===== src/rtl/imem_pkg.sv =====
// Shared definitions for the instruction memory and its byte-stream loader.
package imem_pkg;

    typedef enum logic [1:0] {
        IDLE  = 2'd0,
        RECV  = 2'd1,
        WRITE = 2'd2,
        DONE  = 2'd3
    } loader_state_t;

    localparam int IMEM_WIDTH  = 32;
    localparam int IMEM_DEPTH  = 256;
    localparam int IMEM_ADDR_W = $clog2(IMEM_DEPTH);

endpackage


===== src/rtl/byte_packer.sv =====
// Little-endian byte-to-word assembler: bytes shift in from the top, so the
// first accepted byte ends up in the least significant lane.
module byte_packer #(
    parameter int WIDTH = 32,
    parameter int BYTES = WIDTH / 8
) (
    input  logic             clk,
    input  logic             reset,
    input  logic             clr,
    input  logic             in_valid,
    input  logic [7:0]       in_data,
    output logic             word_valid,
    output logic [WIDTH-1:0] word_next
);

    localparam int IDX_W = (BYTES > 1) ? $clog2(BYTES) : 1;
    localparam logic [IDX_W-1:0] LAST_IDX = IDX_W'(BYTES - 1);

    logic [IDX_W-1:0] idx_q, idx_d;
    logic [WIDTH-1:0] sr_q, sr_d;

    // word_next is the word as it will look once the current byte lands
    generate
        if (BYTES > 1) begin : g_shift
            assign word_next = {in_data, sr_q[WIDTH-1:8]};
        end else begin : g_single
            assign word_next = in_data;
        end
    endgenerate

    assign word_valid = in_valid && (idx_q == LAST_IDX);

    always_comb begin
        idx_d = idx_q;
        sr_d  = sr_q;
        if (clr) begin
            idx_d = '0;
            sr_d  = '0;
        end else if (in_valid) begin
            sr_d  = word_next;
            idx_d = (idx_q == LAST_IDX) ? '0 : idx_q + 1'b1;
        end
    end

    always_ff @(posedge clk or posedge reset) begin
        if (reset) begin
            idx_q <= '0;
            sr_q  <= '0;
        end else begin
            idx_q <= idx_d;
            sr_q  <= sr_d;
        end
    end

endmodule


===== src/rtl/imem_loader.sv =====
// Streams bytes into consecutive instruction-memory words and holds the CPU
// in reset until the requested number of words has been written.
module imem_loader
    import imem_pkg::*;
#(
    parameter int WIDTH  = IMEM_WIDTH,
    parameter int DEPTH  = IMEM_DEPTH,
    parameter int ADDR_W = $clog2(DEPTH),
    parameter int BYTES  = WIDTH / 8
) (
    input  logic              clk,
    input  logic              reset,
    input  logic              start,
    input  logic [ADDR_W:0]   word_count,
    input  logic [7:0]        s_data,
    input  logic              s_valid,
    output logic              s_ready,
    output logic              we,
    output logic [ADDR_W-1:0] waddr,
    output logic [WIDTH-1:0]  wdata,
    output logic              busy,
    output logic              done,
    output logic              err,
    output logic              cpu_hold
);

    localparam logic [ADDR_W:0] DEPTH_C = (ADDR_W + 1)'(DEPTH);

    loader_state_t     state_q, state_d;
    logic [ADDR_W:0]   count_q, count_d;
    logic [ADDR_W:0]   word_idx_q, word_idx_d;
    logic [ADDR_W-1:0] waddr_q, waddr_d;
    logic [WIDTH-1:0]  wdata_q, wdata_d;
    logic              err_q, err_d;
    logic              s_ready_q, we_q, busy_q, done_q, cpu_hold_q;

    logic              accept;
    logic              pack_clr;
    logic              word_valid;
    logic [WIDTH-1:0]  word_next;
    logic [ADDR_W:0]   start_count;

    assign accept      = s_valid && s_ready_q;
    assign start_count = (word_count > DEPTH_C) ? DEPTH_C : word_count;

    byte_packer #(
        .WIDTH (WIDTH),
        .BYTES (BYTES)
    ) u_packer (
        .clk        (clk),
        .reset      (reset),
        .clr        (pack_clr),
        .in_valid   (accept),
        .in_data    (s_data),
        .word_valid (word_valid),
        .word_next  (word_next)
    );

    always_comb begin
        state_d    = state_q;
        count_d    = count_q;
        word_idx_d = word_idx_q;
        waddr_d    = waddr_q;
        wdata_d    = wdata_q;
        err_d      = err_q;
        pack_clr   = 1'b0;
        case (state_q)
            IDLE, DONE: begin
                if (start) begin
                    count_d    = start_count;
                    err_d      = (word_count > DEPTH_C);
                    word_idx_d = '0;
                    pack_clr   = 1'b1;
                    state_d    = (start_count == '0) ? DONE : RECV;
                end
            end
            RECV: begin
                if (word_valid) begin
                    waddr_d = word_idx_q[ADDR_W-1:0];
                    wdata_d = word_next;
                    state_d = WRITE;
                end
            end
            WRITE: begin
                word_idx_d = word_idx_q + 1'b1;
                state_d    = (word_idx_q == count_q - 1'b1) ? DONE : RECV;
            end
            default: state_d = IDLE;
        endcase
    end

    // Status outputs are registered off the next state so they line up with it
    always_ff @(posedge clk or posedge reset) begin
        if (reset) begin
            state_q    <= IDLE;
            count_q    <= '0;
            word_idx_q <= '0;
            waddr_q    <= '0;
            wdata_q    <= '0;
            err_q      <= 1'b0;
            s_ready_q  <= 1'b0;
            we_q       <= 1'b0;
            busy_q     <= 1'b0;
            done_q     <= 1'b0;
            cpu_hold_q <= 1'b1;
        end else begin
            state_q    <= state_d;
            count_q    <= count_d;
            word_idx_q <= word_idx_d;
            waddr_q    <= waddr_d;
            wdata_q    <= wdata_d;
            err_q      <= err_d;
            s_ready_q  <= (state_d == RECV);
            we_q       <= (state_d == WRITE);
            busy_q     <= (state_d == RECV) || (state_d == WRITE);
            done_q     <= (state_d == DONE);
            cpu_hold_q <= (state_d != DONE);
        end
    end

    assign s_ready  = s_ready_q;
    assign we       = we_q;
    assign waddr    = waddr_q;
    assign wdata    = wdata_q;
    assign busy     = busy_q;
    assign done     = done_q;
    assign err      = err_q;
    assign cpu_hold = cpu_hold_q;

endmodule


===== config.mk =====
export PLATFORM = ihp-sg13g2
export DESIGN_NAME = imem_loader
export DESIGN_NICKNAME = d
export VERILOG_FILES = /design/src/rtl/imem_pkg.sv /design/src/rtl/byte_packer.sv /design/src/rtl/imem_loader.sv
export SDC_FILE = /design/constraint.sdc
export NUM_CORES = 1
export LEC_CHECK = 0
export ABC_CLOCK_PERIOD_IN_PS = 2000
export BUFFER_PORTS_ARGS = -buffer_cell sg13g2_buf_2
export CORE_ASPECT_RATIO = 0.5
export CORE_MARGIN = 22
export CORE_UTILIZATION = 50
export CTS_BUF_LIST = sg13g2_buf_4 sg13g2_buf_8 sg13g2_buf_16
export DETAILED_ROUTE_END_ITERATION = 10
export PLACE_DENSITY = 0.73
export SETUP_SLACK_MARGIN = 0.05
export SYNTH_ARGS = -nofsm -noshare
export SYNTH_HDL_FRONTEND = slang
export SYNTH_HIERARCHICAL = 1
export SYNTH_SLANG_ARGS = --single-unit

===== constraint.sdc =====
create_clock -name clk -period 2 [get_ports clk]
set_input_delay 0.1 -clock clk [delete_from_list [all_inputs] [get_ports clk]]
set_output_delay 0.1 -clock clk [all_outputs]
set_load 0.05 [all_outputs]

==> results of run 1 <==
-- cell families (layout without fill, tap and decap cells) --
family,count (synthesis),after routing,share of synthesized area (%)
AOI/OAI and AO/OA,61,61,9.076
xor gates and xnor gates,13,13,2.452
buffers and inverters,39,153,6.176
DFF,92,92,58.56
muxes,43,43,10.14
and+or+nand+nor,121,121,13.60
-- per-layer routing --
metal / vias up / part of all wire (%) / global-route usage, %
Metal1: 1538 / - / -
Metal2: 1220 / 58 / 14.80
Metal3: 26 / 41 / 8.814
Metal4: 0 / 0.67 / 0
Metal5: - / 0 / 0
-- cell type report --
class                      count  share of cell area [%]
sequential                    92                   48.95
multi-input combinational    238                   29.48
timing repair buffer         120                   12.49
clock buffer                  17                   8.138
inverter                      12                  0.7094
clock inverter                 4                  0.2365
-- registers in the layout, indices dropped and copies added (netlist names) --
signal and cells:
wdata 32, u_packer/sr_q 24, count_q 9, word_idx_q 9, waddr 8, state_q 2, u_packer/idx_q 2, busy 1
cpu_hold 1, done 1, err 1, s_ready 1, we 1
-- cell usage after synthesis (all sizes together), types with 3 or more instances --
| cell | number | area, um^2 |
|---|---|---|
| nor2b | 3 | 27.22 |
| nor2 | 8 | 58.06 |
| o21ai | 29 | 263.1 |
| a21oi | 29 | 393.7 |
| nor4 | 4 | 54.43 |
| nor3 | 3 | 27.22 |
| buf | 27 | 410.1 |
| xor2 | 3 | 43.55 |
| and2 | 3 | 27.22 |
| xnor2 | 10 | 145.2 |
| nand2 | 47 | 341.1 |
| mux2 | 43 | 780.2 |
| nand4 | 3 | 32.66 |
| nand3 | 5 | 45.36 |
| nand2b | 39 | 353.8 |
| dfrbpq | 92 | 4507 |
| inv | 12 | 65.32 |
-- power groups by stage --
stage | Clock [mW] | Sequential [mW] | Combinational, mW
6_report | 1.74 | 3.72 | 1.87
3_3_place_gp | 0 | 3.74 | 1.84
4_1_cts | 1.77 | 3.73 | 1.89
3_5_place_dp | 0 | 3.75 | 1.87
5_1_grt | 1.83 | 3.78 | 2.01
2_1_floorplan | 0 | 4.20 | 0.990
-- worst register-to-register path: cells and delay by family (launching register included) --
kind          cells  stage delay (ns)
simple gates      3             0.57
mux               1             0.15
flops             1             0.18
buf+inv           2             0.37
-- stage by stage --
step | total power, mW | area, um^2 | setup WS (ns) | hold slack, ns | instances
2_1_floorplan | 5.187 | 7697 | 0.5378 | 0.2089 | 369
3_3_place_gp | 5.582 | 8176 | 0.6503 | 0.2761 | 446
3_5_place_dp | 5.616 | 8176 | 0.5953 | 0.2754 | 446
4_1_cts | 7.388 | 9208 | 0.6021 | 0.01609 | 483
5_1_grt | 7.624 | 9208 | 0.4769 | 0.01743 | 483
6_report | 7.324 | 9208 | 0.6173 | 0.02289 | 483
-- how the worst min path moves through the flow --
stage                             start         end
final                     word_count[8]         err
after global routing      word_count[8]         err
after CTS                 word_count[8]         err
after detailed placement            err         err
after global placement         waddr[5]    waddr[5]
after floorplan           word_count[0]  count_q[0]
-- cells in the final DEF (no fill, tap or decap), drive strengths merged --
cell / synthesis / final
dlygate4sd3: 0 / 16
nor2: 8 / 8
or3: 2 / 2
nand3: 5 / 5
mux2: 43 / 43
and3: 2 / 2
and2: 3 / 3
nor2b: 3 / 3
nand2b: 39 / 39
a21o: 1 / 1
o21ai: 29 / 29
or4: 1 / 1
inv: 12 / 16
nor4: 4 / 4
nor3: 3 / 3
buf: 27 / 121
nand4: 3 / 3
xnor2: 10 / 10
and4: 1 / 1
dfrbpq: 92 / 92
a21oi: 29 / 29
nand2: 47 / 47
a221oi: 2 / 2
xor2: 3 / 3
==> out/qor.txt, run 1 <==
====================================================================================================
Unrepaired setup endpoints after global routing .......................................           no
Largest stage delay on the critical path ..............................................      0.23 ns
Post-CTS setup repair buffer count ....................................................            0
Final Slew Violations .................................................................            0
Vias after detailed routing ...........................................................         2784
Post-route setup TNS ..................................................................         0 ns
Max IR drop VDD .......................................................................    0.01127 V
Number of H-tree levels ...............................................................            4
Setup-failing EPs final ...............................................................            0
Via/cell ratio ........................................................................        5.764
Cell area power density ............................................................... 795.4 nW/um^2
X dimension of the die ................................................................     219.5 um
End-of-flow core utilization ..........................................................       60.45%
YS warnings ...........................................................................            4
Count of antenna diodes in the layout .................................................            0
Portion of total power attributed to the clock network ................................        23.7%
Max transition margin .................................................................       88.52%
Crit path capture .....................................................................    wdata[10]
Reg2Reg Setup Slack ...................................................................      0.62 ns
Maximum achievable frequency ..........................................................   0.7232 GHz
Instance count on the critical path ...................................................            6
Routed Wire Length ....................................................................     11.94 mm
Area enclosed by the die boundary .....................................................   28910 um^2
Leakage power figure ..................................................................     450.9 nW
Io pins ...............................................................................           67
Combinational fraction of design power ................................................        25.5%
Transition time at the pin with the least slew margin .................................    0.2879 ns
Avg Synthesized Cell Area .............................................................   20.86 um^2
Time the worst path needs with I/O delays and setup ...................................     1.383 ns
Status ................................................................................ finished, violations left
Total of cells resized after clock tree synthesis .....................................            0
Max Fanout on Critical Path ...........................................................            8
Remaining antenna violation count .....................................................            0
Initial antenna violation count .......................................................            0
Total clock sinks .....................................................................           92
Routed WL per cell ....................................................................     24.71 um
Detailed Routing Iterations Pass 1 ....................................................            4
Number of buffers added to fix hold violations after cts ..............................           16
Switching share of power ..............................................................       26.46%
Fraction of final layout cells sized beyond drive strength 1 ..........................       23.60%
Type of origin of the critical path ...................................................     register
Sum of buffers and inverters on the critical path .....................................            2
Inserted Clock Buffers ................................................................           17
Area growth syn-to-layout .............................................................       19.64%
Core area .............................................................................   15230 um^2
Sequential cell area ..................................................................    4507 um^2
Area taken by multi-input logic gates .................................................    2714 um^2
Tap Count .............................................................................            0
Master of the slowest instance on the critical path ................................... sg13g2_nand2_1
HPWL after detailed placement .........................................................     9.040 mm
Clock root cell ....................................................................... sg13g2_buf_8
Clock-pin slew reported for the worst setup and hold paths after clock tree synthesis .      0.03 ns
Unique cell type count in the Yosys netlist ...........................................           30
Metal4 routed WL ......................................................................        80 um
Global-route wire length before repair ................................................     19.07 mm
Maximum clock path buffer count .......................................................            2
Reg-to-Reg End ........................................................................    wdata[10]
Clock tree from TritonCTS .............................................................        built
Initial cell density of the core ......................................................       50.53%
Total routed wire length on the Metal2 layer ..........................................     6.934 mm
Insertion delay of the later-clocked pin in the worst-skew pair .......................      0.30 ns
Die height ............................................................................     131.7 um
Mapped cell area ......................................................................    7697 um^2
Dominant synthesized flop cell ........................................................ sg13g2_dfrbpq_1
Remaining Overflow, GRT ...............................................................            0
Number of violations reported at the end of detailed-routing iteration 0 ..............           87
Net count after synthesis .............................................................          390
Max-Cap Viols .........................................................................            0
Total net switching power .............................................................     1.938 mW
Critical path class ...................................................................      reg2reg
Maximum number of pins on one net before global-route repair ..........................           17
Worst setup path startpoint ...........................................................      s_ready
DRC violation count after routing .....................................................            0
Final Wtd Congestion ..................................................................       0.4887
Final net count .......................................................................          502
Critical R2R Launch ...................................................................      s_ready
Cells after synthesis .................................................................          369
Layout Skew ...........................................................................  0.006128 ns
Number of port buffers ................................................................           66
Vias in the first global route ........................................................         2992
Synth Register Bits ...................................................................           92
Cell-by-cell listing of the critical path ............................................. and2_1 > and3_1 > nand2_1 > buf_2 > buf_1 > mux2_1
Category of the worst setup path capture point ........................................     register
Metal3 routed WL ......................................................................     4.921 mm
Dominant delay contributor by cell family on the critical path ........................ simple AND/OR/NAND/NOR gates
Layout filler cell count ..............................................................          748
Crit path DAT .........................................................................      1.56 ns
Number of standard-cell rows in the floorplan .........................................           23
Cells on worst reg2reg path ...........................................................            6
Share of total power in sequential cells ..............................................        50.8%
Design internal power .................................................................     5.386 mW
Worst hold path stage count ...........................................................            3
Pins over their fanout limit ..........................................................            1
Failing checks ........................................................................ max-fanout violations
Final hold viol count .................................................................            0
Part of the Yosys area used for sequential elements ...................................       58.56%
Type of the tightest min-delay check ..................................................       in2reg
Total track usage .....................................................................       5.728%
Required time worst endpoint ..........................................................      2.18 ns
Tcrit/Tclk final ......................................................................       69.14%
====================================================================================================
No activity file was read; power rests on OpenSTA's default activity.
==> inputs of run 2 (changes only) <==
Settings changed: ABC_AREA set to 1, ABC_CLOCK_PERIOD_IN_PS 2000 to 1300, PLACE_DENSITY 0.73 to 0.74.
Clock period 2 ns to 1.3 ns, I/O delays scaled along.
==> out/qor.txt, run 2 <==
====================================================================================================
Total clock sinks .....................................................................           92
Cells after synthesis .................................................................          377
Transition time at the pin with the least slew margin .................................    0.2346 ns
Dominant synthesized flop cell ........................................................ sg13g2_dfrbpq_1
Setup Slack @ Placement ...............................................................  -0.03428 ns
Inserted Clock Buffers ................................................................           17
Top cell types by occurrence after synthesis .......................................... sg13g2_dfrbpq_1 (92), sg13g2_nand2_1 (68), sg13g2_inv_1 (47), sg13g2_o21ai_1 (44), sg13g2_mux2_1 (35)
Grt Metal3 use ........................................................................       9.823%
Maximum clock path buffer count .......................................................            2
Total track usage .....................................................................       6.162%
Leakage power figure ..................................................................     378.4 nW
Placed cell area ......................................................................    7943 um^2
Final standard cell count with taps included and fillers excluded .....................          524
Most frequent standard cell in the layout excluding fill and tap cells ................ sg13g2_dfrbpq_1
Detailed Routing Iterations Pass 1 ....................................................            4
Busiest grt layer .....................................................................       Metal2
Via/cell ratio ........................................................................        5.374
Net count after synthesis .............................................................          398
Post-synth top area share .............................................................       62.89%
Maximum achievable frequency ..........................................................   0.8144 GHz
Tcrit/Tclk final ......................................................................       94.45%
Die height ............................................................................     128.7 um
Fraction of final layout cells sized beyond drive strength 1 ..........................       24.81%
Mapped cell area ......................................................................    7167 um^2
Critical path class ...................................................................      reg2reg
Number of standard-cell rows in the floorplan .........................................           22
Vias in the first global route ........................................................         2974
Category of the worst setup path capture point ........................................     register
Final Slew Violations .................................................................            0
Most instantiated library cell after synthesis ........................................ sg13g2_dfrbpq_1
Clock-pin slew reported for the worst setup and hold paths after clock tree synthesis .      0.03 ns
Max IR drop VDD .......................................................................    0.01183 V
Max Fanout on Critical Path ...........................................................            4
Fin worst setup slack .................................................................   0.07209 ns
Vias after detailed routing ...........................................................         2816
Type of origin of the critical path ...................................................     register
Clock root cell ....................................................................... sg13g2_buf_8
DP Cell Count .........................................................................          463
Maximum number of pins on one net before global-route repair ..........................           17
Post-route setup TNS ..................................................................         0 ns
Remaining Overflow, GRT ...............................................................            0
Global-route wire length before repair ................................................     18.88 mm
Global Route Metal2 Usage .............................................................       15.54%
Insertion delay of the later-clocked pin in the worst-skew pair .......................      0.30 ns
Routed Wire Length ....................................................................     12.00 mm
Max-Cap Viols .........................................................................            0
Pins over their fanout limit ..........................................................            1
Most area-consuming cells after synthesis ............................................. sg13g2_dfrbpq_1 (63%), sg13g2_mux2_1 (8.9%), sg13g2_nand2_1 (6.9%), sg13g2_o21ai_1 (5.6%), sg13g2_inv_1 (3.6%)
Status ................................................................................ finished, violations left
Sequential cell area ..................................................................    4518 um^2
Flip-flop count of the largest register after layout ..................................           32
Cell area power density ............................................................... 1263 nW/um^2
Time the worst path needs with I/O delays and setup ...................................     1.228 ns
Required time worst endpoint ..........................................................      1.47 ns
Remaining antenna violation count .....................................................            0
Total power of the final layout .......................................................     11.63 mW
Synth Register Bits ...................................................................           92
Core area .............................................................................   14050 um^2
Tap Count .............................................................................            0
Number of violations reported at the end of detailed-routing iteration 0 ..............           97
Part of the Yosys area used for sequential elements ...................................       62.89%
Count of antenna diodes in the layout .................................................            0
Io pins ...............................................................................           67
Unique cell type count in the Yosys netlist ...........................................           26
Failing checks ........................................................................ max-fanout violations
Metal4 capacity usage during global routing ...........................................     0.06784%
Initial antenna violation count .......................................................            0
Post-synthesis cell type with the largest combined area ............................... sg13g2_dfrbpq_1
Layout Skew ...........................................................................  0.005271 ns
Unrepaired setup endpoints after global routing .......................................          yes
Setup-failing EPs final ...............................................................            0
X dimension of the die ................................................................     213.3 um
Avg Synthesized Cell Area .............................................................   19.01 um^2
Area enclosed by the die boundary .....................................................   27440 um^2
Crit path DAT .........................................................................      1.40 ns
YS warnings ...........................................................................            4
DRC violation count after routing .....................................................            0
Finished Cell Area ....................................................................    9212 um^2
HPWL after detailed placement .........................................................     8.870 mm
Number of port buffers ................................................................           66
Final net count .......................................................................          532
Final Wtd Congestion ..................................................................       0.4942
Final hold viol count .................................................................            0
Area growth syn-to-layout .............................................................       28.53%
Max transition margin .................................................................       90.64%
Clock tree from TritonCTS .............................................................        built
Area taken by multi-input logic gates .................................................    2244 um^2
Initial cell density of the core ......................................................       51.01%
Layout filler cell count ..............................................................          650
Top library cells by usage in the layout, fill and taps aside ......................... sg13g2_dfrbpq_1 (86), sg13g2_buf_2 (77), sg13g2_nand2_1 (65)
Routed WL per cell ....................................................................     22.91 um
Number of H-tree levels ...............................................................            4
Type of the tightest min-delay check ..................................................       in2reg
====================================================================================================
## run 2: cell types whose count changed after synthesis, sizes merged, moves of 3 or more
cell,change
a21oi,-23
buf,-9
inv,+40
mux2,-8
nand2,+23
nand2b,-38
nand3,+12
nor2,+5
nor3,+4
o21ai,+15
xnor2,-3
## run 2: layout make-up
cell class	count	share of cell area, %
Clock inverter	15	0.8864
Sequential cell	92	49.04
Inverter	52	3.250
Timing Repair Buffer	133	14.32
Multi-Input combinational cell	215	24.36
Clock buffer	17	8.135
## run 2: repair_timing
action | in CTS | in global routing
setup buffers | 3 | 10
pin swaps | 2 | 7
setup endpoints to repair | 6 | 41
hold buffers | 16 | 0
endpoints found under the hold margin | 24 | 0
resized for setup | 4 | 16
## run 2: path summary, 6_finish.rpt
path | slack (ns) | from | end | depth (start not counted)
max in group asynchronous | 0.91 | reset | wdata[7] | 4
worst max-delay path | 0.07 | state_q[0] | busy | 10
worst min-delay path | 0.03 | start | state_q[0] | 3
worst max register to register | 0.07 | state_q[0] | busy | 10
min in group asynchronous | 0.05 | reset | wdata[17] | 2
worst min register to register | 0.28 | waddr[3] | waddr[3] | 2
## run 2: cell families (layout without fill, tap and decap cells)
group,after synthesis,count (layout),share of synthesized area (%)
flip-flops,92,92,62.89
AO/OA/AOI/OAI,52,52,6.810
AND/OR/NAND/NOR,120,120,13.57
buffers and inverters,70,217,6.253
XOR/XNOR,8,8,1.620
multiplexers,35,35,8.861
## run 2: stage by stage
step	utilization [%]	hold WS, ns
global route	65.56	0.03519
global placement	56.53	0.2376
floorplan	-	0.1644
CTS	64.55	0.02098
detailed placement	56.53	0.2402
finish	65.56	0.03259
## run 2: worst max-delay path: stages, from the launching register on
cell and delay, ns:
sg13g2_dfrbpq_1 0.20, sg13g2_nor2b_2 0.16, sg13g2_a21oi_2 0.06, sg13g2_inv_2 0.06
sg13g2_nor2_2 0.06, sg13g2_buf_2 0.10, sg13g2_inv_4 0.03, sg13g2_nor2_2 0.04
sg13g2_a221oi_1 0.21, sg13g2_nand3_1 0.15, sg13g2_nand2_1 0.05
## run 2: power by group
| group | switching (mW) | total (mW) | internal (mW) |
|---|---|---|---|
| Sequential | 0.397 | 5.73 | 5.33 |
| Combinational | 1.92 | 3.17 | 1.25 |
| Clock | 0.859 | 2.73 | 1.87 |
| Total | 3.17 | 11.6 | 8.46 |
## run 2: per-layer routing
layer	up-vias	wire, um
Metal1	1580	-
Metal2	1207	6952
Metal3	29	4925
Metal4	0	126
Metal5	-	0
==> inputs of run 3 (changes only) <==
Settings changed: BUFFER_PORTS_ARGS -buffer_cell sg13g2_buf_2 to -buffer_cell sg13g2_buf_4, CORE_MARGIN 22 to 25, CTS_BUF_LIST sg13g2_buf_4 sg13g2_buf_8 sg13g2_buf_16 to unset.
==> out/qor.txt, run 3 (same netlist as run 2, synthesis figures left out) <==
====================================================================================================
Maximum clock path buffer count .......................................................            2
Post-route setup TNS ..................................................................         0 ns
Flip-flop count of the largest register after layout ..................................           32
Max Fanout on Critical Path ...........................................................            4
Total clock sinks .....................................................................           92
X dimension of the die ................................................................     219.3 um
Remaining antenna violation count .....................................................            0
Initial cell density of the core ......................................................       51.15%
Via/cell ratio ........................................................................        5.565
Insertion delay of the later-clocked pin in the worst-skew pair .......................      0.30 ns
Layout Skew ...........................................................................   0.01519 ns
Io pins ...............................................................................           67
Cells on worst reg2reg path ...........................................................           12
Die height ............................................................................     134.7 um
Sequential cell area ..................................................................    4518 um^2
Instance count on the critical path ...................................................           12
Max-Cap Viols .........................................................................            0
Time the worst path needs with I/O delays and setup ...................................     1.229 ns
Leakage power figure ..................................................................     368.5 nW
Reg2Reg Setup Slack ...................................................................      0.07 ns
Crit path DAT .........................................................................      1.41 ns
Final hold viol count .................................................................            0
Reg-to-Reg End ........................................................................     cpu_hold
Inserted Clock Buffers ................................................................           17
Transition time at the pin with the least slew margin .................................    0.2259 ns
HPWL after detailed placement .........................................................     9.333 mm
Critical path class ...................................................................      reg2reg
Maximum achievable frequency ..........................................................   0.8134 GHz
Cell area power density ............................................................... 1247 nW/um^2
Category of the worst setup path capture point ........................................     register
Routed WL per cell ....................................................................     24.33 um
Failing checks ........................................................................ max-fanout violations
Tap Count .............................................................................            0
Layout filler cell count ..............................................................          632
Sum of buffers and inverters on the critical path .....................................            1
Critical R2R Launch ...................................................................   count_q[1]
Finished Cell Area ....................................................................    9469 um^2
Portion of total power attributed to the clock network ................................        22.6%
Unrepaired setup endpoints after global routing .......................................          yes
Share of total power in sequential cells ..............................................        48.7%
Pins over their fanout limit ..........................................................            1
Final Wtd Congestion ..................................................................       0.4904
Routed Wire Length ....................................................................     12.36 mm
Number of violations reported at the end of detailed-routing iteration 0 ..............          130
Switching share of power ..............................................................       26.94%
Design internal power .................................................................     8.627 mW
Tcrit/Tclk final ......................................................................       94.57%
Area taken by multi-input logic gates .................................................    2255 um^2
Global-route wire length before repair ................................................     19.12 mm
Number of port buffers ................................................................           66
Total net switching power .............................................................     3.181 mW
Number of standard-cell rows in the floorplan .........................................           22
DRC violation count after routing .....................................................            0
Type of the tightest min-delay check ..................................................     in2async
Status ................................................................................ finished, violations left
Final net count .......................................................................          527
DP Cell Count .........................................................................          466
Final Slew Violations .................................................................            0
Worst setup path startpoint ...........................................................   count_q[1]
Count of antenna diodes in the layout .................................................            0
Clock root cell ....................................................................... sg13g2_buf_8
Top library cells by usage in the layout, fill and taps aside ......................... sg13g2_dfrbpq_1 (86), sg13g2_buf_4 (71), sg13g2_nand2_1 (62)
Combinational fraction of design power ................................................        28.7%
Master of the slowest instance on the critical path ................................... sg13g2_dfrbpq_2
Cell mode on critical path ............................................................ sg13g2_nand2_1
Core area .............................................................................   14010 um^2
Initial antenna violation count .......................................................            0
Most frequent standard cell in the layout excluding fill and tap cells ................ sg13g2_dfrbpq_1
Placed cell area ......................................................................    8323 um^2
Dominant delay contributor by cell family on the critical path ........................ simple AND/OR/NAND/NOR gates
Detailed Routing Iterations Pass 1 ....................................................            4
Fraction of final layout cells sized beyond drive strength 1 ..........................       25.79%
Area growth syn-to-layout .............................................................       32.13%
Vias in the first global route ........................................................         2946
Largest stage delay on the critical path ..............................................      0.20 ns
Required time worst endpoint ..........................................................      1.48 ns
Total power of the final layout .......................................................     11.81 mW
Crit path capture .....................................................................     cpu_hold
Area enclosed by the die boundary .....................................................   29530 um^2
Number of H-tree levels ...............................................................            4
Total track usage .....................................................................       5.829%
Max IR drop VDD .......................................................................    0.01727 V
Type of origin of the critical path ...................................................     register
Remaining Overflow, GRT ...............................................................            0
Cell-by-cell listing of the critical path ............................................. nor2_2 > nand3_1 > buf_1 > nand2_1 > xnor2_1 > nand2_1 > nor2_1 > nand2_1 > nor2_2 > nand2_2 > nand2_2 > and2_1
Final standard cell count with taps included and fillers excluded .....................          508
Clock tree from TritonCTS .............................................................        built
Setup-failing EPs final ...............................................................            0
Maximum number of pins on one net before global-route repair ..........................           17
Max transition margin .................................................................       90.99%
Vias after detailed routing ...........................................................         2827
Clock-pin slew reported for the worst setup and hold paths after clock tree synthesis .      0.03 ns
====================================================================================================
## run 3: changes by cell type in the layout (fill, tap and decap cells not counted), moves of 2 or more
| cell | previous run | this run |
|---|---|---|
| sg13g2_inv_1 | 60 | 48 |
| sg13g2_nor2_1 | 4 | 6 |
| sg13g2_buf_2 | 77 | 10 |
| sg13g2_buf_4 | 5 | 71 |
| sg13g2_nand2_2 | 5 | 8 |
| sg13g2_nor2_2 | 9 | 7 |
| sg13g2_buf_1 | 33 | 30 |
| sg13g2_nand2_1 | 65 | 62 |
## run 3: metrics by stage
stage                     utilization, %  worst slack [ns]  hold slack, ns
after CTS                          66.82           0.05163         0.01249
final                              67.59           0.07056         0.02638
after global placement             59.40           0.09244          0.2335
after global routing               67.59          0.004818        0.005581
after floorplan                        -           0.04166          0.1644
after detailed placement           59.40           0.03103          0.2357
## run 3: power by group through the flow
stage | sequential (mW) | clock, mW | combinational (mW)
after CTS | 5.74 | 2.71 | 3.31
after detailed placement | 5.77 | 0 | 3.24
after global routing | 5.85 | 2.82 | 3.69
final | 5.75 | 2.66 | 3.39
after global placement | 5.76 | 0 | 3.19
after floorplan | 6.42 | 0 | 1.47
## run 3: metal layers
metal / GRT usage (%) / vias to the layer above / wire length, um
Metal5: 0 / - / 0
Metal3: 9.217 / 41 / 5224
Metal2: 14.79 / 1231 / 7037
Metal4: 0 / 0 / 98
Metal1: - / 1555 / -
## run 3: worst register-to-register path, stage by stage (launching register included)
cell and delay, ns:
sg13g2_dfrbpq_2 0.20, sg13g2_nor2_2 0.08, sg13g2_nand3_1 0.14, sg13g2_buf_1 0.11, sg13g2_nand2_1 0.05, sg13g2_xnor2_1 0.09, sg13g2_nand2_1 0.06, sg13g2_nor2_1 0.06
sg13g2_nand2_1 0.06, sg13g2_nor2_2 0.07, sg13g2_nand2_2 0.07, sg13g2_nand2_2 0.04, sg13g2_and2_1 0.09
## run 3: final cells by class
class                           count  share of cell area (%)
Clock buffer                       17                   7.913
Clock inverter                      4                  0.2299
Inverter                           52                   3.181
Multi-Input combinational cell    215                   23.82
Sequential cell                    92                   47.71
Timing Repair Buffer              128                   17.15
## run 3: how the worst min path moves through the flow
stage | to | slack, ns | cells past startpoint
floorplan | count_q[0] | 0.16 | 2
global placement | count_q[4] | 0.23 | 3
detailed placement | count_q[0] | 0.24 | 3
CTS | word_idx_q[7] | 0.01 | 2
global route | wdata[27] | 0.006 | 2
finish | wdata[27] | 0.03 | 2
## run 3: what timing repair did
action	CTS	global route
resized for setup	0	26
setup endpoints to repair	4	41
hold buffers	16	0
pin swaps	0	8
hold endpoints to repair	24	0
setup buffers	1	4
